File: config.mk
export PLATFORM = ihp-sg13g2
export DESIGN_NAME = updown_flex_counter
export DESIGN_NICKNAME = d
export VERILOG_FILES = /design/src/rtl/flex_counter_pkg.sv /design/src/rtl/updown_flex_counter.sv
export SDC_FILE = /design/constraint.sdc
export NUM_CORES = 1
export LEC_CHECK = 0
export BUFFER_PORTS_ARGS = -buffer_cell sg13g2_buf_2
export CAP_MARGIN = 10
export CORE_AREA = 20 20 83 86
export CTS_CLUSTER_SIZE = 5
export DETAILED_ROUTE_END_ITERATION = 8
export DIE_AREA = 0 0 103 106
export SLEW_MARGIN = 30
export SYNTH_ARGS = -nofsm -noshare
export SYNTH_HDL_FRONTEND = slang
export SYNTH_SLANG_ARGS = --single-unit
File: constraint.sdc
create_clock -name clk -period 1.6 [get_ports clk]
set_input_delay 0.4 -clock clk [delete_from_list [all_inputs] [get_ports clk]]
set_output_delay 0.4 -clock clk [all_outputs]
set_load 0.03 [all_outputs]
File: src/rtl/flex_counter_pkg.sv
// Shared definitions for the up/down flex counter family.
//
// Contents:
//   state_t - counter control state (IDLE, RUN, HALT), 2-bit encoding
package flex_counter_pkg;

  // IDLE: count parked at zero after reset or clear.
  // RUN : counting (or holding with count_enable low).
  // HALT: one-shot terminal count reached; only clear or load leave it.
  typedef enum logic [1:0] {
    IDLE = 2'b00,
    RUN  = 2'b01,
    HALT = 2'b10
  } state_t;

endpackage

File: src/rtl/updown_flex_counter.sv
// Parametrised up/down rollover counter with parallel load, one-shot mode
// and a single-cycle wrap pulse. Serves as the timing / bit-count engine
// for shift-register, UART-style and timer blocks.
//
// Ports:
//   clk           - system clock, rising edge
//   n_rst         - asynchronous active-low reset
//   clear         - synchronous clear to IDLE (highest priority)
//   count_enable  - advance the count this cycle
//   count_up      - 1 = count up, 0 = count down
//   load          - synchronous load of load_val (below clear)
//   load_val      - value taken on load
//   rollover_val  - terminal/reload value R; 0 disables counting
//   oneshot       - 1 = halt at terminal count, 0 = auto-reload
//   count_out     - registered count
//   rollover_flag - high while count_out equals the terminal value
//   wrap_pulse    - high for the single cycle showing a wrapped value
//   done          - sticky one-shot completion
module updown_flex_counter
  import flex_counter_pkg::*;
#(
  parameter int NUM_CNT_BITS = 4
) (
  input  logic                    clk,
  input  logic                    n_rst,
  input  logic                    clear,
  input  logic                    count_enable,
  input  logic                    count_up,
  input  logic                    load,
  input  logic [NUM_CNT_BITS-1:0] load_val,
  input  logic [NUM_CNT_BITS-1:0] rollover_val,
  input  logic                    oneshot,
  output logic [NUM_CNT_BITS-1:0] count_out,
  output logic                    rollover_flag,
  output logic                    wrap_pulse,
  output logic                    done
);

  localparam logic [NUM_CNT_BITS-1:0] ONE = {{(NUM_CNT_BITS-1){1'b0}}, 1'b1};

  state_t                  state_q, state_d;
  logic [NUM_CNT_BITS-1:0] count_q, count_d;
  logic                    rollover_q, rollover_d;
  logic                    wrap_q, wrap_d;
  logic                    done_q, done_d;
  logic [NUM_CNT_BITS-1:0] terminal;
  logic                    step_ok;

  always_ff @(posedge clk or negedge n_rst) begin
    if (!n_rst) begin
      state_q    <= IDLE;
      count_q    <= '0;
      rollover_q <= 1'b0;
      wrap_q     <= 1'b0;
      done_q     <= 1'b0;
    end else begin
      state_q    <= state_d;
      count_q    <= count_d;
      rollover_q <= rollover_d;
      wrap_q     <= wrap_d;
      done_q     <= done_d;
    end
  end

  always_comb begin
    state_d  = state_q;
    count_d  = count_q;
    done_d   = done_q;
    wrap_d   = 1'b0;
    terminal = count_up ? rollover_val : ONE;
    step_ok  = count_enable && (rollover_val != '0) && (state_q != HALT);

    if (clear) begin
      count_d = '0;
      done_d  = 1'b0;
      state_d = IDLE;
    end else if (load) begin
      count_d = load_val;
      done_d  = 1'b0;
      state_d = RUN;
    end else if (step_ok) begin
      state_d = RUN;
      // The >= / <= comparisons also catch counts left outside 1..R by a
      // load or an R change, so the count never runs past either end.
      if (count_up) begin
        if (count_q >= rollover_val) begin
          count_d = ONE;
          wrap_d  = 1'b1;
        end else begin
          count_d = count_q + ONE;
        end
      end else begin
        if (count_q <= ONE) begin
          count_d = rollover_val;
          wrap_d  = 1'b1;
        end else begin
          count_d = count_q - ONE;
        end
      end
      // Only a step (never a load) can complete a one-shot run.
      if (oneshot && (count_d == terminal)) begin
        state_d = HALT;
        done_d  = 1'b1;
      end
    end

    // Flag is re-evaluated every cycle from the value about to be shown,
    // so it lines up with count_out and follows direction changes.
    rollover_d = (rollover_val != '0) && (count_d == terminal);
  end

  assign count_out     = count_q;
  assign rollover_flag = rollover_q;
  assign wrap_pulse    = wrap_q;
  assign done          = done_q;

endmodule

* Yosys cells after proc, flatten, opt, wreduce, memory -nomap -nowiden
Index checks and enable logic that the tools add are counted.
Widths: inputs -> output; s select.
** Storage, ports and cells
- Register bits after elaboration :: 9
- Output and inout bits :: 7
- Word-level logic and storage cells :: 44
** Cells by class
- Add/sub/neg operators :: 2
- Order comparisons :: 2
- Eq/ne operators :: 3
- Multiplexer cells :: 24
- Reduce and logical (&&, ||, !) cells :: 8
** Operator list (count)
- $mux 4 :: 10
- $mux 1 :: 10
- $eq 4x4->1 :: 2
- $mux 2 :: 4
- $reduce_bool 3->1 :: 2
- $add 4x1->4 const B :: 1
- $ge 4x4->1 :: 1
- $le 4x1->1 const B :: 1
- $logic_and 1x1->1 :: 4
- $reduce_bool 4->1 :: 1
- $sub 4x1->4 const B :: 1
- $ne 2x2->1 const B :: 1
- $reduce_and 2->1 :: 1

* Depth between registers and ports, before layout
Gate-level depths: netlist of the first run.
- Depth in word-level cells :: 12
- Mapped depth :: 9
- Mapped depth without buffers :: 7

* Least setup slack after synthesis of the first run
Ideal clock, no wire load.
- Path kind :: in2reg
- Start :: in rollover_val[1]
- End :: reg done_q, in the netlist done
- Setup time :: 0.117 ns
- Arrival time :: 1.331 ns
- Required time :: 1.483 ns
- Slack :: 0.151 ns
- Stages :: 8
- Buffers on the path :: 1
- Path through :: nand2b_1 > nand3_1 > a221oi_1 > buf_4 > a21o_2 > nand3_1 > nor4_2 > a21o_1
** On the way
- Cells in the longest elaborated chain, start to end :: 10
- Elaborated cells on any way between the ends :: 16
** Ends and longest elaborated chain
- start: declaration :: RTL line updown_flex_counter.sv:31 : input logic [NUM_CNT_BITS-1:0] rollover_val,
- $ge 4x4->1 :: RTL line updown_flex_counter.sv:86 : if (count_q >= rollover_val) begin
- $mux 4 :: RTL line updown_flex_counter.sv:86
- $mux 4 :: RTL line updown_flex_counter.sv:85 : if (count_up) begin
- $mux 4 :: RTL line updown_flex_counter.sv:81 : end else if (step_ok) begin
- $mux 4 :: RTL line updown_flex_counter.sv:77 : end else if (load) begin
- $mux 4 :: RTL line updown_flex_counter.sv:73 : if (clear) begin
- $eq 4x4->1 :: RTL line updown_flex_counter.sv:101 : if (oneshot && (count_d == terminal)) begin
- $logic_and 1x1->1 :: RTL line updown_flex_counter.sv:101
- $reduce_bool 3->1 (no source line)
- $reduce_and 2->1 (no source line) *
- end signal: assignment :: RTL line updown_flex_counter.sv:61 : done_q <= done_d;
- end: declaration :: RTL line updown_flex_counter.sv:45 : logic done_q, done_d;
Mark *: on every way between the ends. The rest lies on a longest branch, timed or not. The select of a mux whose other input is x is not followed.
A chain may end at the register's enable or synchronous reset.

* Worst setup path in the final report of the first run
- Start :: in rollover_val[1]
- End :: reg state_q[0]
** On the way
- Cells in the longest elaborated chain, start to end :: 12
- Elaborated cells on any way between the ends :: 18
** Ends and longest elaborated chain
- $ge 4x4->1 :: RTL line updown_flex_counter.sv:86
- $mux 4 :: RTL line updown_flex_counter.sv:86
- $mux 4 :: RTL line updown_flex_counter.sv:85
- $mux 4 :: RTL line updown_flex_counter.sv:81
- $mux 4 :: RTL line updown_flex_counter.sv:77
- $mux 4 :: RTL line updown_flex_counter.sv:73
- $eq 4x4->1 :: RTL line updown_flex_counter.sv:101
- $logic_and 1x1->1 :: RTL line updown_flex_counter.sv:101
- $mux 2 :: RTL line updown_flex_counter.sv:101
- $mux 2 :: RTL line updown_flex_counter.sv:81
- $mux 2 :: RTL line updown_flex_counter.sv:77
- $mux 2 :: RTL line updown_flex_counter.sv:73
- end signal: assignment :: RTL line updown_flex_counter.sv:57 : state_q <= state_d;
- end: declaration :: RTL line updown_flex_counter.sv:41 : state_t state_q, state_d;
Parallel ways exist; a longest one is shown, timed or not. The select of a mux whose other input is x is not followed.

==> reports/qor.yml, run 1 <==
min_path:
  min_path_type: "reg2reg"
  min_from: "done$_DFFE_PN0P_"
  hold_end: "done$_DFFE_PN0P_"
  min_path_cells: 1
grt:
  grt_max_degree: 9
  grt_pass1_vias: 1151
  grt_overflow: 0
  grt_pass1_wl_mm: 6.83
  antenna_found_initial: 0
  grt_use_total_pct: 5.54
placed_design:
  place.port_buffers: 21
  placed_area_um2: 2030
  dp_hpwl_mm: 3.46
  place.gp.congestion: 0.524
final_layout:
  fillers: 237
  diodes: 0
  drive_gt1_share_pct: 20.6
  syn_to_final_growth_pct: 24.4
  nets: 196
  final_area_um2: 2080
logic_synthesis:
  ys_top_cells_by_area: "dfrbpq_1 (26%), nand2b_1 (5.4%), nor2_1 (4.8%), a221oi_1 (4.3%), o21ai_1 (4.3%)"
  ys_warn_count: 1
  ys_ff_latch: 9
  synthFlopType: "dfrbpq_1"
  syn_area_per_cell_um2: 12.8
  ys_seq_area_share_pct: 26.4
  netlist_area_um2: 1670
  yosysMostFrequentCell: "nor2_1"
  synth_top_area_share_pct: 26.4
  yosysUniqueCellTypes: 31
  synth_nets: 146
  syn_inst: 131
  ys_top_cells_by_count: "nor2_1 (11), nand2b_1 (10), dfrbpq_1 (9), inv_1 (9)"
  yosysTopAreaCell: "dfrbpq_1"
worst_setup_path:
  crit_path_start_kind: "primary input"
  slowest_stage: "a221oi_1"
  critPathMaxFanout: 8
  crit_chain: "buf_2 > nand2b_1 > nand3_1 > a221oi_1 > buf_2 > nor2b_2 > a221oi_1 > nor3_1 > nor3_1"
  worstPathArrival_ns: 1.49
  crit_path_end_kind: "flop"
  rrSetupSlack_ns: 0.16
  reg2reg_from: "count_out[1]$_DFF_PN0_"
  timing.rr.end: "state_q[0]$_DFFE_PN0P_"
  timing_worst_setup_path_type: "in2reg"
  r2r_cells: 9
  cp.required_ns: 1.62
  cp_num_cells: 9
  crit_family: "simple AND/OR/NAND/NOR gates"
  critical_path.max_stage_delay_ns: 0.24
  path_buf_inv: 2
route:
  vias_per_cell: 6.18
  ant_nets: 0
  wl_metal2_mm: 2.11
  wl_metal4_um: 125
  routed-wl-metal3_mm: 1.75
  drt-initial-drc-count: 95
  remaining_drc_errors: 0
  wl_per_cell_um: 22.2
  drt_wl_total_mm: 3.99
  vias: 1113
  drtPass1Iterations: 4
timing:
  period_needed_ns: 1.46
  finalMaxSlewViolations: 0
  worst_pin_slew_ns: 0.245
  finalCritPeriodShare_pct: 91.3
  finClkSkew_ns: 0.000955
  max_freq_mhz: 684
  relSlewSlack_pct: 90.2
  drv_fanout: 0
  hold_viol_final: 0
  final-setup-viol-count: 0
  rsz0062_at_grt: "no"
die:
  fp.dieArea_um2: 10900
  die_h_um: 106
  nWellTaps: 0
  core.rowCount: 16
  coreArea_um2: 3770
  initial_utilization_pct: 44.3
  ios: 22
  die_w_um: 103
power_and_ir_drop:
  p_leak_uw: 0.112
  ir_worst_vdd_uv: 2810
  p_per_area_nw_per_um2: 293
  report.power.total_uw: 608
clock_network:
  cts_buffer_depth: 2
  cts_root_buf: "buf_2"
  cts_htree_levels: 1
  clkTransAtPathRegs_ns: 0.05
  cts_tree: "built"
  cts_hold_buf: 0
  worstSkewPairLatency_ns: 0.15
  cts_setup_buffers: 0
  clock_sinks: 9
  numCtsBuffers: 3
status:
  run_status: "completed"
run:
  drv_cap: 0
==> cell families after synthesis <==
group	after synthesis	share of synthesized area [%]
xor+xnor	3	2.61
buf+inv	16	7.93
mux	3	3.26
compound gates	30	19.6
simple gates	70	40.2
flops	9	26.4
==> repair_timing <==
action                     CTS  global route
pin swaps                    1             0
gates resized for setup      1             4
setup endpoints to repair    2             4
hold endpoints to repair     0             0
==> layer usage <==
| metal | GRT usage [%] | vias up | part of all wire (%) |
|---|---|---|---|
| Metal2 | 14.8 | 512 | 53 |
| Metal1 | - | 574 | - |
| Metal3 | 8.36 | 27 | 44 |
| Metal4 | 0 | 0 | 3.1 |
| Metal5 | 0 | - | 0 |
==> registers in the layout (all words and copies together) (netlist names) <==
signal         cells
count_out          4
state_q            2
done               1
rollover_flag      1
wrap_pulse         1
==> placed cells by master, fill, tap and decap left out, drive strengths merged, types with 2 or more instances in the layout <==
cell type | Yosys | routed
a21o | 5 | 5
a21oi | 7 | 7
a221oi | 5 | 5
a22oi | 5 | 5
and2 | 7 | 7
and3 | 2 | 2
buf | 6 | 54
dfrbpq | 9 | 9
inv | 10 | 11
mux2 | 3 | 3
nand2 | 8 | 8
nand2b | 10 | 10
nand3 | 6 | 6
nand4 | 3 | 3
nor2 | 11 | 11
nor2b | 5 | 5
nor3 | 5 | 5
nor4 | 7 | 7
o21ai | 8 | 8
or2 | 3 | 3
xnor2 | 2 | 2
==> power breakdown <==
| part | internal (uW) | switching (uW) | total, uW |
|---|---|---|---|
| clock | 39.0 | 44.6 | 83.7 |
| combinational | 86.5 | 106 | 192 |
| sequential | 320 | 12.1 | 332 |
==> area by class of cell <==
cell class,count,area (um^2),area share (%)
Multi-Input combinational cell,106,1110,53.5
Sequential cell,9,445,21.4
Timing Repair Buffer,51,428,20.6
Inverter,10,61.7,2.97
Clock buffer,3,27.2,1.31
Clock inverter,1,5.44,0.262
==> per-stage QoR <==
step / std cells / hold slack, ns / setup WS, ns / util (%) / TNS, ns
final: 180 / 0.317 / 0.139 / 55.1 / 0
after global routing: 180 / 0.340 / 0.0193 / 55.1 / 0
after CTS: 180 / 0.320 / 0.0569 / 54.7 / 0
after detailed placement: 176 / 0.304 / -0.0970 / 53.7 / -0.304
after global placement: 176 / 0.303 / -0.0621 / 53.7 / -0.141
after floorplan: 131 / 0.327 / 0.151 / - / 0
==> worst max-delay path by stage <==
stage | startpoint | end
global route | count_out[1]$_DFF_PN0_ | state_q[1]$_DFFE_PN0P_
floorplan | rollover_val[1] | done$_DFFE_PN0P_
CTS | count_out[3]$_DFF_PN0_ | done$_DFFE_PN0P_
global placement | rollover_val[1] | state_q[0]$_DFFE_PN0P_
finish | rollover_val[1] | state_q[0]$_DFFE_PN0P_
detailed placement | rollover_val[2] | done$_DFFE_PN0P_
Note: power is estimated with default switching activity, not from simulation.
==> inputs of run 2 (changes only) <==
--- a/config.mk
+++ b/config.mk
@@ -7,10 +7,10 @@
 export LEC_CHECK = 0
 export BUFFER_PORTS_ARGS = -buffer_cell sg13g2_buf_2
 export CAP_MARGIN = 10
-export CORE_AREA = 20 20 83 86
+export CORE_AREA = 18 18 81 84
 export CTS_CLUSTER_SIZE = 5
 export DETAILED_ROUTE_END_ITERATION = 8
-export DIE_AREA = 0 0 103 106
+export DIE_AREA = 0 0 99 102
 export SLEW_MARGIN = 30
 export SYNTH_ARGS = -nofsm -noshare
 export SYNTH_HDL_FRONTEND = slang
==> run 2 against run 1 <==
Effect of this change: combinational power shrank 3%; global-route usage rose by 0.39 points; wire length up 0.58%; die area fell by 7.5%; clock-buffer cell count is the same; worst hold slack got worse by 0.0022 ns; via count shrank 2.9%; sequential power barely moved; core utilization shrank 4.6 points; clock power is 2% higher; sequential share of layout area is 0.68 points higher; flip-flop and latch count unchanged; critical path type is now reg2reg; largest cell class unchanged.
==> reports/qor.yml, run 2 (synthesis results as in run 1) <==
status:
  run_status: "completed"
worst_setup_path:
  reg2reg_from: "count_out[1]$_DFF_PN0_"
  crit_path_start_kind: "flop"
  critPathMaxFanout: 8  # unchanged
  timing.rr.end: "done$_DFFE_PN0P_"
  crit_path_end_kind: "flop"
  cp.required_ns: 1.64  # +0.02 ns
  worstPathArrival_ns: 1.57  # +0.08 ns
  r2r_cells: 10  # +1
  timing_worst_setup_path_type: "reg2reg"
  rrSetupSlack_ns: 0.07  # -0.09 ns
final_layout:
  diodes: 0  # unchanged
  final_cell_mix: "buf_2 (28), buf_1 (20), nor2_1 (11), inv_1 (10), nand2b_1 (10)"
  nets: 191  # -2.6%
  largest_register_ffs: 4  # unchanged
  final_common_cell: "buf_2"
  final_core_util_pct: 50.5  # -4.6 points
  syn_to_final_growth_pct: 21.1
  drive_gt1_share_pct: 21.1  # +0.59 points
route:
  drt-initial-drc-count: 119  # +25%
  remaining_drc_errors: 0  # unchanged
  vias: 1081  # -2.9%
  drt_wl_total_mm: 4.01  # +0.58%
  wl_per_cell_um: 22.9  # +3.5%
  vias_per_cell: 6.18  # -0.10%
  drtPass1Iterations: 4  # unchanged
  ant_nets: 0  # unchanged
placed_design:
  place.gp.congestion: 0.504  # -3.9%
  place.port_buffers: 21  # unchanged
  dp_hpwl_mm: 3.35  # -3.4%
  post-place-ws_ns: -0.0874  # +0.00967 ns
clock_network:
  numCtsBuffers: 3  # unchanged
  cts_buffer_depth: 2  # unchanged
  cts_root_buf: "buf_2"
  cts_tree: "built"
  cts_htree_levels: 1  # unchanged
  clkTransAtPathRegs_ns: 0.05  # about the same
  cts_hold_buf: 0  # unchanged
  worstSkewPairLatency_ns: 0.16  # about the same
  clock_sinks: 9  # unchanged
grt:
  grt_pass1_vias: 1102  # -4.3%
  grt_pass1_wl_mm: 6.72  # -1.5%
  antenna_found_initial: 0  # unchanged
  grt_max_degree: 9  # unchanged
  grt_use_total_pct: 5.92  # +0.39 points
  grt_overflow: 0  # unchanged
timing:
  drv_fanout: 0  # unchanged
  fin_setup_tns_ns: 0  # unchanged
  fin_worst_hold_slack_ns: 0.315  # -0.00224 ns
  finalMaxSlewViolations: 0  # unchanged
  worst_pin_slew_ns: 0.248  # +0.00257 ns
  period_needed_ns: 1.53  # +0.0659 ns
  final-setup-viol-count: 0  # unchanged
  max_freq_mhz: 655  # -4.3%
  worst_slack_ns: 0.0730  # -0.0659 ns
  finalCritPeriodShare_pct: 95.4  # +4.1 points
  hold_viol_final: 0  # unchanged
  finClkSkew_ns: 0.00127  # +0.000319 ns
  relSlewSlack_pct: 90.1  # -0.10 points
die:
  coreArea_um2: 4010  # +6.2%
  die_h_um: 102  # -3.8%
  core.rowCount: 17  # +1
  initial_utilization_pct: 41.7  # -2.6 points
  fp.dieArea_um2: 10100  # -7.5%
  nWellTaps: 0  # unchanged
  ios: 22  # unchanged
  die_w_um: 99  # -3.9%
min_path:
  min_path_type: "reg2reg"
  hold_end: "done$_DFFE_PN0P_"
  min_path_cells: 1  # unchanged
  min_from: "done$_DFFE_PN0P_"
power_and_ir_drop:
  ir_worst_vdd_uv: 1690  # -40%
  report.power.total_uw: 606  # -0.32%
  p_per_area_nw_per_um2: 300  # +2.4%
  p_leak_uw: 0.130  # +16%
run:
  drv_cap: 0  # unchanged
[run 2: changes by cell type in the layout (fill, tap and decap cells not counted), sizes merged]
cell,before,now
buf,54,49
[run 2: worst max path at each step]
stage | from | endpoint | slack [ns] | cells past startpoint
floorplan | rollover_val[1] | done$_DFFE_PN0P_ | 0.15 | 8
CTS | count_out[1]$_DFF_PN0_ | state_q[0]$_DFFE_PN0P_ | 0.001 | 9
detailed placement | rollover_val[1] | state_q[0]$_DFFE_PN0P_ | -0.09 | 9
global placement | rollover_val[1] | state_q[0]$_DFFE_PN0P_ | -0.06 | 9
finish | count_out[1]$_DFF_PN0_ | done$_DFFE_PN0P_ | 0.07 | 10
global route | count_out[1]$_DFF_PN0_ | done$_DFFE_PN0P_ | -0.002 | 10
[run 2: final cells by class]
| type | count | area, um^2 |
|---|---|---|
| Clock buffer | 3 | 27.2 |
| Inverter | 10 | 59.9 |
| Sequential cell | 9 | 446 |
| Timing Repair Buffer | 46 | 386 |
| Clock inverter | 1 | 5.44 |
| Fill cell | 257 | 1990 |
| Multi-Input combinational cell | 106 | 1100 |
[run 2: metal layers]
metal / track usage (%) / wire (um) / vias to the layer above
Metal2: 15.7 / 2110 / 481
Metal3: 8.70 / 1670 / 39
Metal5: 0 / 0 / -
Metal1: - / - / 561
Metal4: 0 / 226 / 0
[run 2: what timing repair did]
action	in CTS	in global routing
resized for setup	0	4
setup buffers	0	1
endpoints found under the hold margin	0	0
endpoints found under the setup margin	0	4
[run 2: through the flow]
step / instances / area (um^2)
6_report: 175 / 2020
2_1_floorplan: 131 / 1670
4_1_cts: 174 / 2010
5_1_grt: 175 / 2020
3_3_place_gp: 170 / 1970
3_5_place_dp: 170 / 1970
[run 2: power by group]
| group | total [uW] | internal (uW) | switching [uW] |
|---|---|---|---|
| Clock | 85.7 | 39.0 | 46.5 |
| Combinational | 186 | 82.3 | 104 |
| Sequential | 335 | 321 | 13.8 |
| Total | 606 | 442 | 164 |
[run 2: worst max-delay path, cell delays in order, from the launching register on]
cell and delay (ns):
dfrbpq_2 0.24, buf_2 0.12, nand2b_1 0.05, nand3_1 0.11, a221oi_1 0.17, buf_2 0.12, buf_2 0.10, a21o_2 0.12
nand3_1 0.09, nor4_2 0.19, a21o_1 0.11
==> inputs of run 3 (changes only) <==
--- a/config.mk
+++ b/config.mk
@@ -7,10 +7,10 @@
 export LEC_CHECK = 0
 export BUFFER_PORTS_ARGS = -buffer_cell sg13g2_buf_2
 export CAP_MARGIN = 10
-export CORE_AREA = 18 18 81 84
+export CORE_AREA = 30 30 93 96
 export CTS_CLUSTER_SIZE = 5
 export DETAILED_ROUTE_END_ITERATION = 8
-export DIE_AREA = 0 0 99 102
+export DIE_AREA = 0 0 123 126
 export SLEW_MARGIN = 30
 export SYNTH_ARGS = -nofsm -noshare
 export SYNTH_HDL_FRONTEND = slang
==> run 3 against run 2 <==
Effect of this change: die area grew 53%; largest power group unchanged; sequential share of layout area shrank 0.94 points; critical path depth shrank 1; largest cell class unchanged; worst hold slack gained 0.0046 ns; first-iteration DRC count shrank 25%.
==> reports/qor.yml, run 3 (synthesis results as in run 1) <==
route:
  remaining_drc_errors: 0  # unchanged
  drt-initial-drc-count: 89  # -25%
  wl_per_cell_um: 24.1  # +5.3%
  ant_nets: 0  # unchanged
  drt_wl_total_mm: 4.46  # +11%
  drtPass1Iterations: 4  # unchanged
  vias_per_cell: 5.98  # -3.1%
  vias: 1107  # +2.4%
status:
  run_status: "completed"
worst_setup_path:
  critPathMaxFanout: 7  # -1
  crit_path_end_kind: "flop"
  timing_worst_setup_path_type: "reg2reg"
  timing.rr.end: "state_q[1]$_DFFE_PN0P_"
  crit_path_start_kind: "flop"
  r2r_cells: 9  # -1
  cp.required_ns: 1.65  # about the same
  rrSetupSlack_ns: 0.12  # +0.05 ns
  worstPathArrival_ns: 1.53  # -0.04 ns
  reg2reg_from: "count_out[1]$_DFF_PN0_"
timing:
  fin_setup_tns_ns: 0  # unchanged
  relSlewSlack_pct: 90.7  # +0.54 points
  finalCritPeriodShare_pct: 92.5  # -2.9 points
  worst_pin_slew_ns: 0.234  # -0.0135 ns
  rsz0062_at_grt: "no"
  fin_worst_hold_slack_ns: 0.319  # +0.00458 ns
  hold_viol_final: 0  # unchanged
  final-setup-viol-count: 0  # unchanged
  finClkSkew_ns: 0.00112  # -0.000154 ns
  worst_slack_ns: 0.120  # +0.0470 ns
  period_needed_ns: 1.48  # -0.0470 ns
  max_freq_mhz: 676  # +3.2%
  finalMaxSlewViolations: 0  # unchanged
  drv_fanout: 0  # unchanged
clock_network:
  cts_hold_buf: 0  # unchanged
  cts_root_buf: "buf_2"
  numCtsBuffers: 3  # unchanged
  clock_sinks: 9  # unchanged
  worstSkewPairLatency_ns: 0.16  # about the same
  cts_tree: "built"
  cts_htree_levels: 1  # unchanged
  cts_buffer_depth: 2  # unchanged
  clkTransAtPathRegs_ns: 0.06  # about the same
power_and_ir_drop:
  power.internal_uw: 446  # +0.98%
  p_leak_uw: 0.125  # -4.2%
  power.switching_uw: 171  # +4.1%
  p_per_area_nw_per_um2: 295  # -1.7%
  swShare_pct: 27.7  # +0.61 points
  power_frac_clock_pct: 14.2  # about the same
  seq_power_share_pct: 53.4  # -1.8 points
  ir_worst_vdd_uv: 1610  # -4.5%
  p_comb_share_pct: 32.3  # +1.6 points
placed_design:
  dp_cells: 180  # +5.9%
  place.gp.congestion: 0.506  # +0.54%
  post-place-ws_ns: -0.0783  # +0.00905 ns
  dp_hpwl_mm: 3.81  # +14%
  placed_area_um2: 2040  # +3.4%
  place.port_buffers: 21  # unchanged
min_path:
  min_path_type: "reg2reg"
  min_path_cells: 1  # unchanged
  min_from: "done$_DFFE_PN0P_"
  hold_end: "done$_DFFE_PN0P_"
grt:
  top_usage_layer: "Metal2"
  grt_pass1_wl_mm: 7.06  # +5.0%
  grtUsagemetal3_pct: 5.65  # -3.0 points
  grt_max_degree: 9  # unchanged
  antenna_found_initial: 0  # unchanged
  grt_use_total_pct: 3.93  # -2.0 points
  grt_overflow: 0  # unchanged
  grt_pass1_vias: 1123  # +1.9%
  grt.metal4_usage_pct: 0  # unchanged
  grtUsagemetal2_pct: 10.7  # -5.0 points
die:
  initial_utilization_pct: 41.7  # unchanged
  die_h_um: 126  # +24%
  fp.dieArea_um2: 15500  # +53%
  ios: 22  # unchanged
  nWellTaps: 0  # unchanged
  coreArea_um2: 4010  # unchanged
  die_w_um: 123  # +24%
  core.rowCount: 17  # unchanged
final_layout:
  final_cell_mix: "buf_1 (31), buf_2 (28), nor2_1 (11), inv_1 (10), nand2b_1 (10)"
  fillers: 264  # +2.7%
  largest_register_ffs: 4  # unchanged
  final_common_cell: "buf_1"
  drive_gt1_share_pct: 18.9  # -2.2 points
  final_area_um2: 2100  # +3.6%
  syn_to_final_growth_pct: 25.4
  nets: 201  # +5.2%
  diodes: 0  # unchanged
  fin_cells: 185  # +5.7%
run:
  drv_cap: 0  # unchanged
[run 3: cell type report]
| class | instances | area, um^2 | share of cell area (%) |
|---|---|---|---|
| clock buffer | 3 | 27.2 | 1.30 |
| clock inverter | 1 | 5.44 | 0.260 |
| inverter | 10 | 59.9 | 2.86 |
| multi-input combinational | 106 | 1110 | 52.9 |
| sequential | 9 | 443 | 21.1 |
| timing repair buffer | 56 | 452 | 21.6 |
[run 3: power by group through the flow]
stage               Combinational (uW)  Sequential [uW]  Clock [uW]
global placement                   190              334           0
CTS                                194              329        91.1
global route                       218              331         100
floorplan                          111              343           0
finish                             199              330        88.0
detailed placement                 193              334           0
[run 3: critical path, stage by stage (launching register included)]
cell,delay [ns]
dfrbpq_1,0.28
buf_2,0.15
or2_1,0.12
o21ai_1,0.09
or3_1,0.15
nor4_1,0.15
a221oi_1,0.07
buf_2,0.11
nor4_2,0.15
or2_1,0.10
[run 3: worst max path at each step]
stage                           startpoint  slack (ns)  cells past startpoint                       to
floorplan                  rollover_val[1]        0.15                      8         done$_DFFE_PN0P_
global placement           rollover_val[1]       -0.03                      9  rollover_flag$_DFF_PN0_
global route        count_out[1]$_DFF_PN0_        0.01                      8   state_q[1]$_DFFE_PN0P_
finish              count_out[1]$_DFF_PN0_        0.12                      9   state_q[1]$_DFFE_PN0P_
detailed placement         rollover_val[1]       -0.08                      9  rollover_flag$_DFF_PN0_
CTS                        rollover_val[1]        0.09                      9  rollover_flag$_DFF_PN0_
[run 3: repair_timing]
item	4_1_cts	5_1_grt
resized for setup	0	2
setup buffers	0	1
setup endpoints to repair	0	4
[run 3: per-stage QoR]
| step | util (%) | total power, uW |
|---|---|---|
| 5_1_grt | 52.3 | 649 |
| 4_1_cts | 51.7 | 615 |
| 3_5_place_dp | 50.9 | 528 |
| 6_report | 52.3 | 617 |
| 2_1_floorplan | - | 454 |
| 3_3_place_gp | 50.9 | 524 |
[run 3: metal layers]
metal	routed length (um)	share of wire [%]	vias to the layer above
Metal1	-	-	581
Metal3	1810	40	32
Metal2	2470	55	494
Metal5	0	0	-
Metal4	189	4.2	0
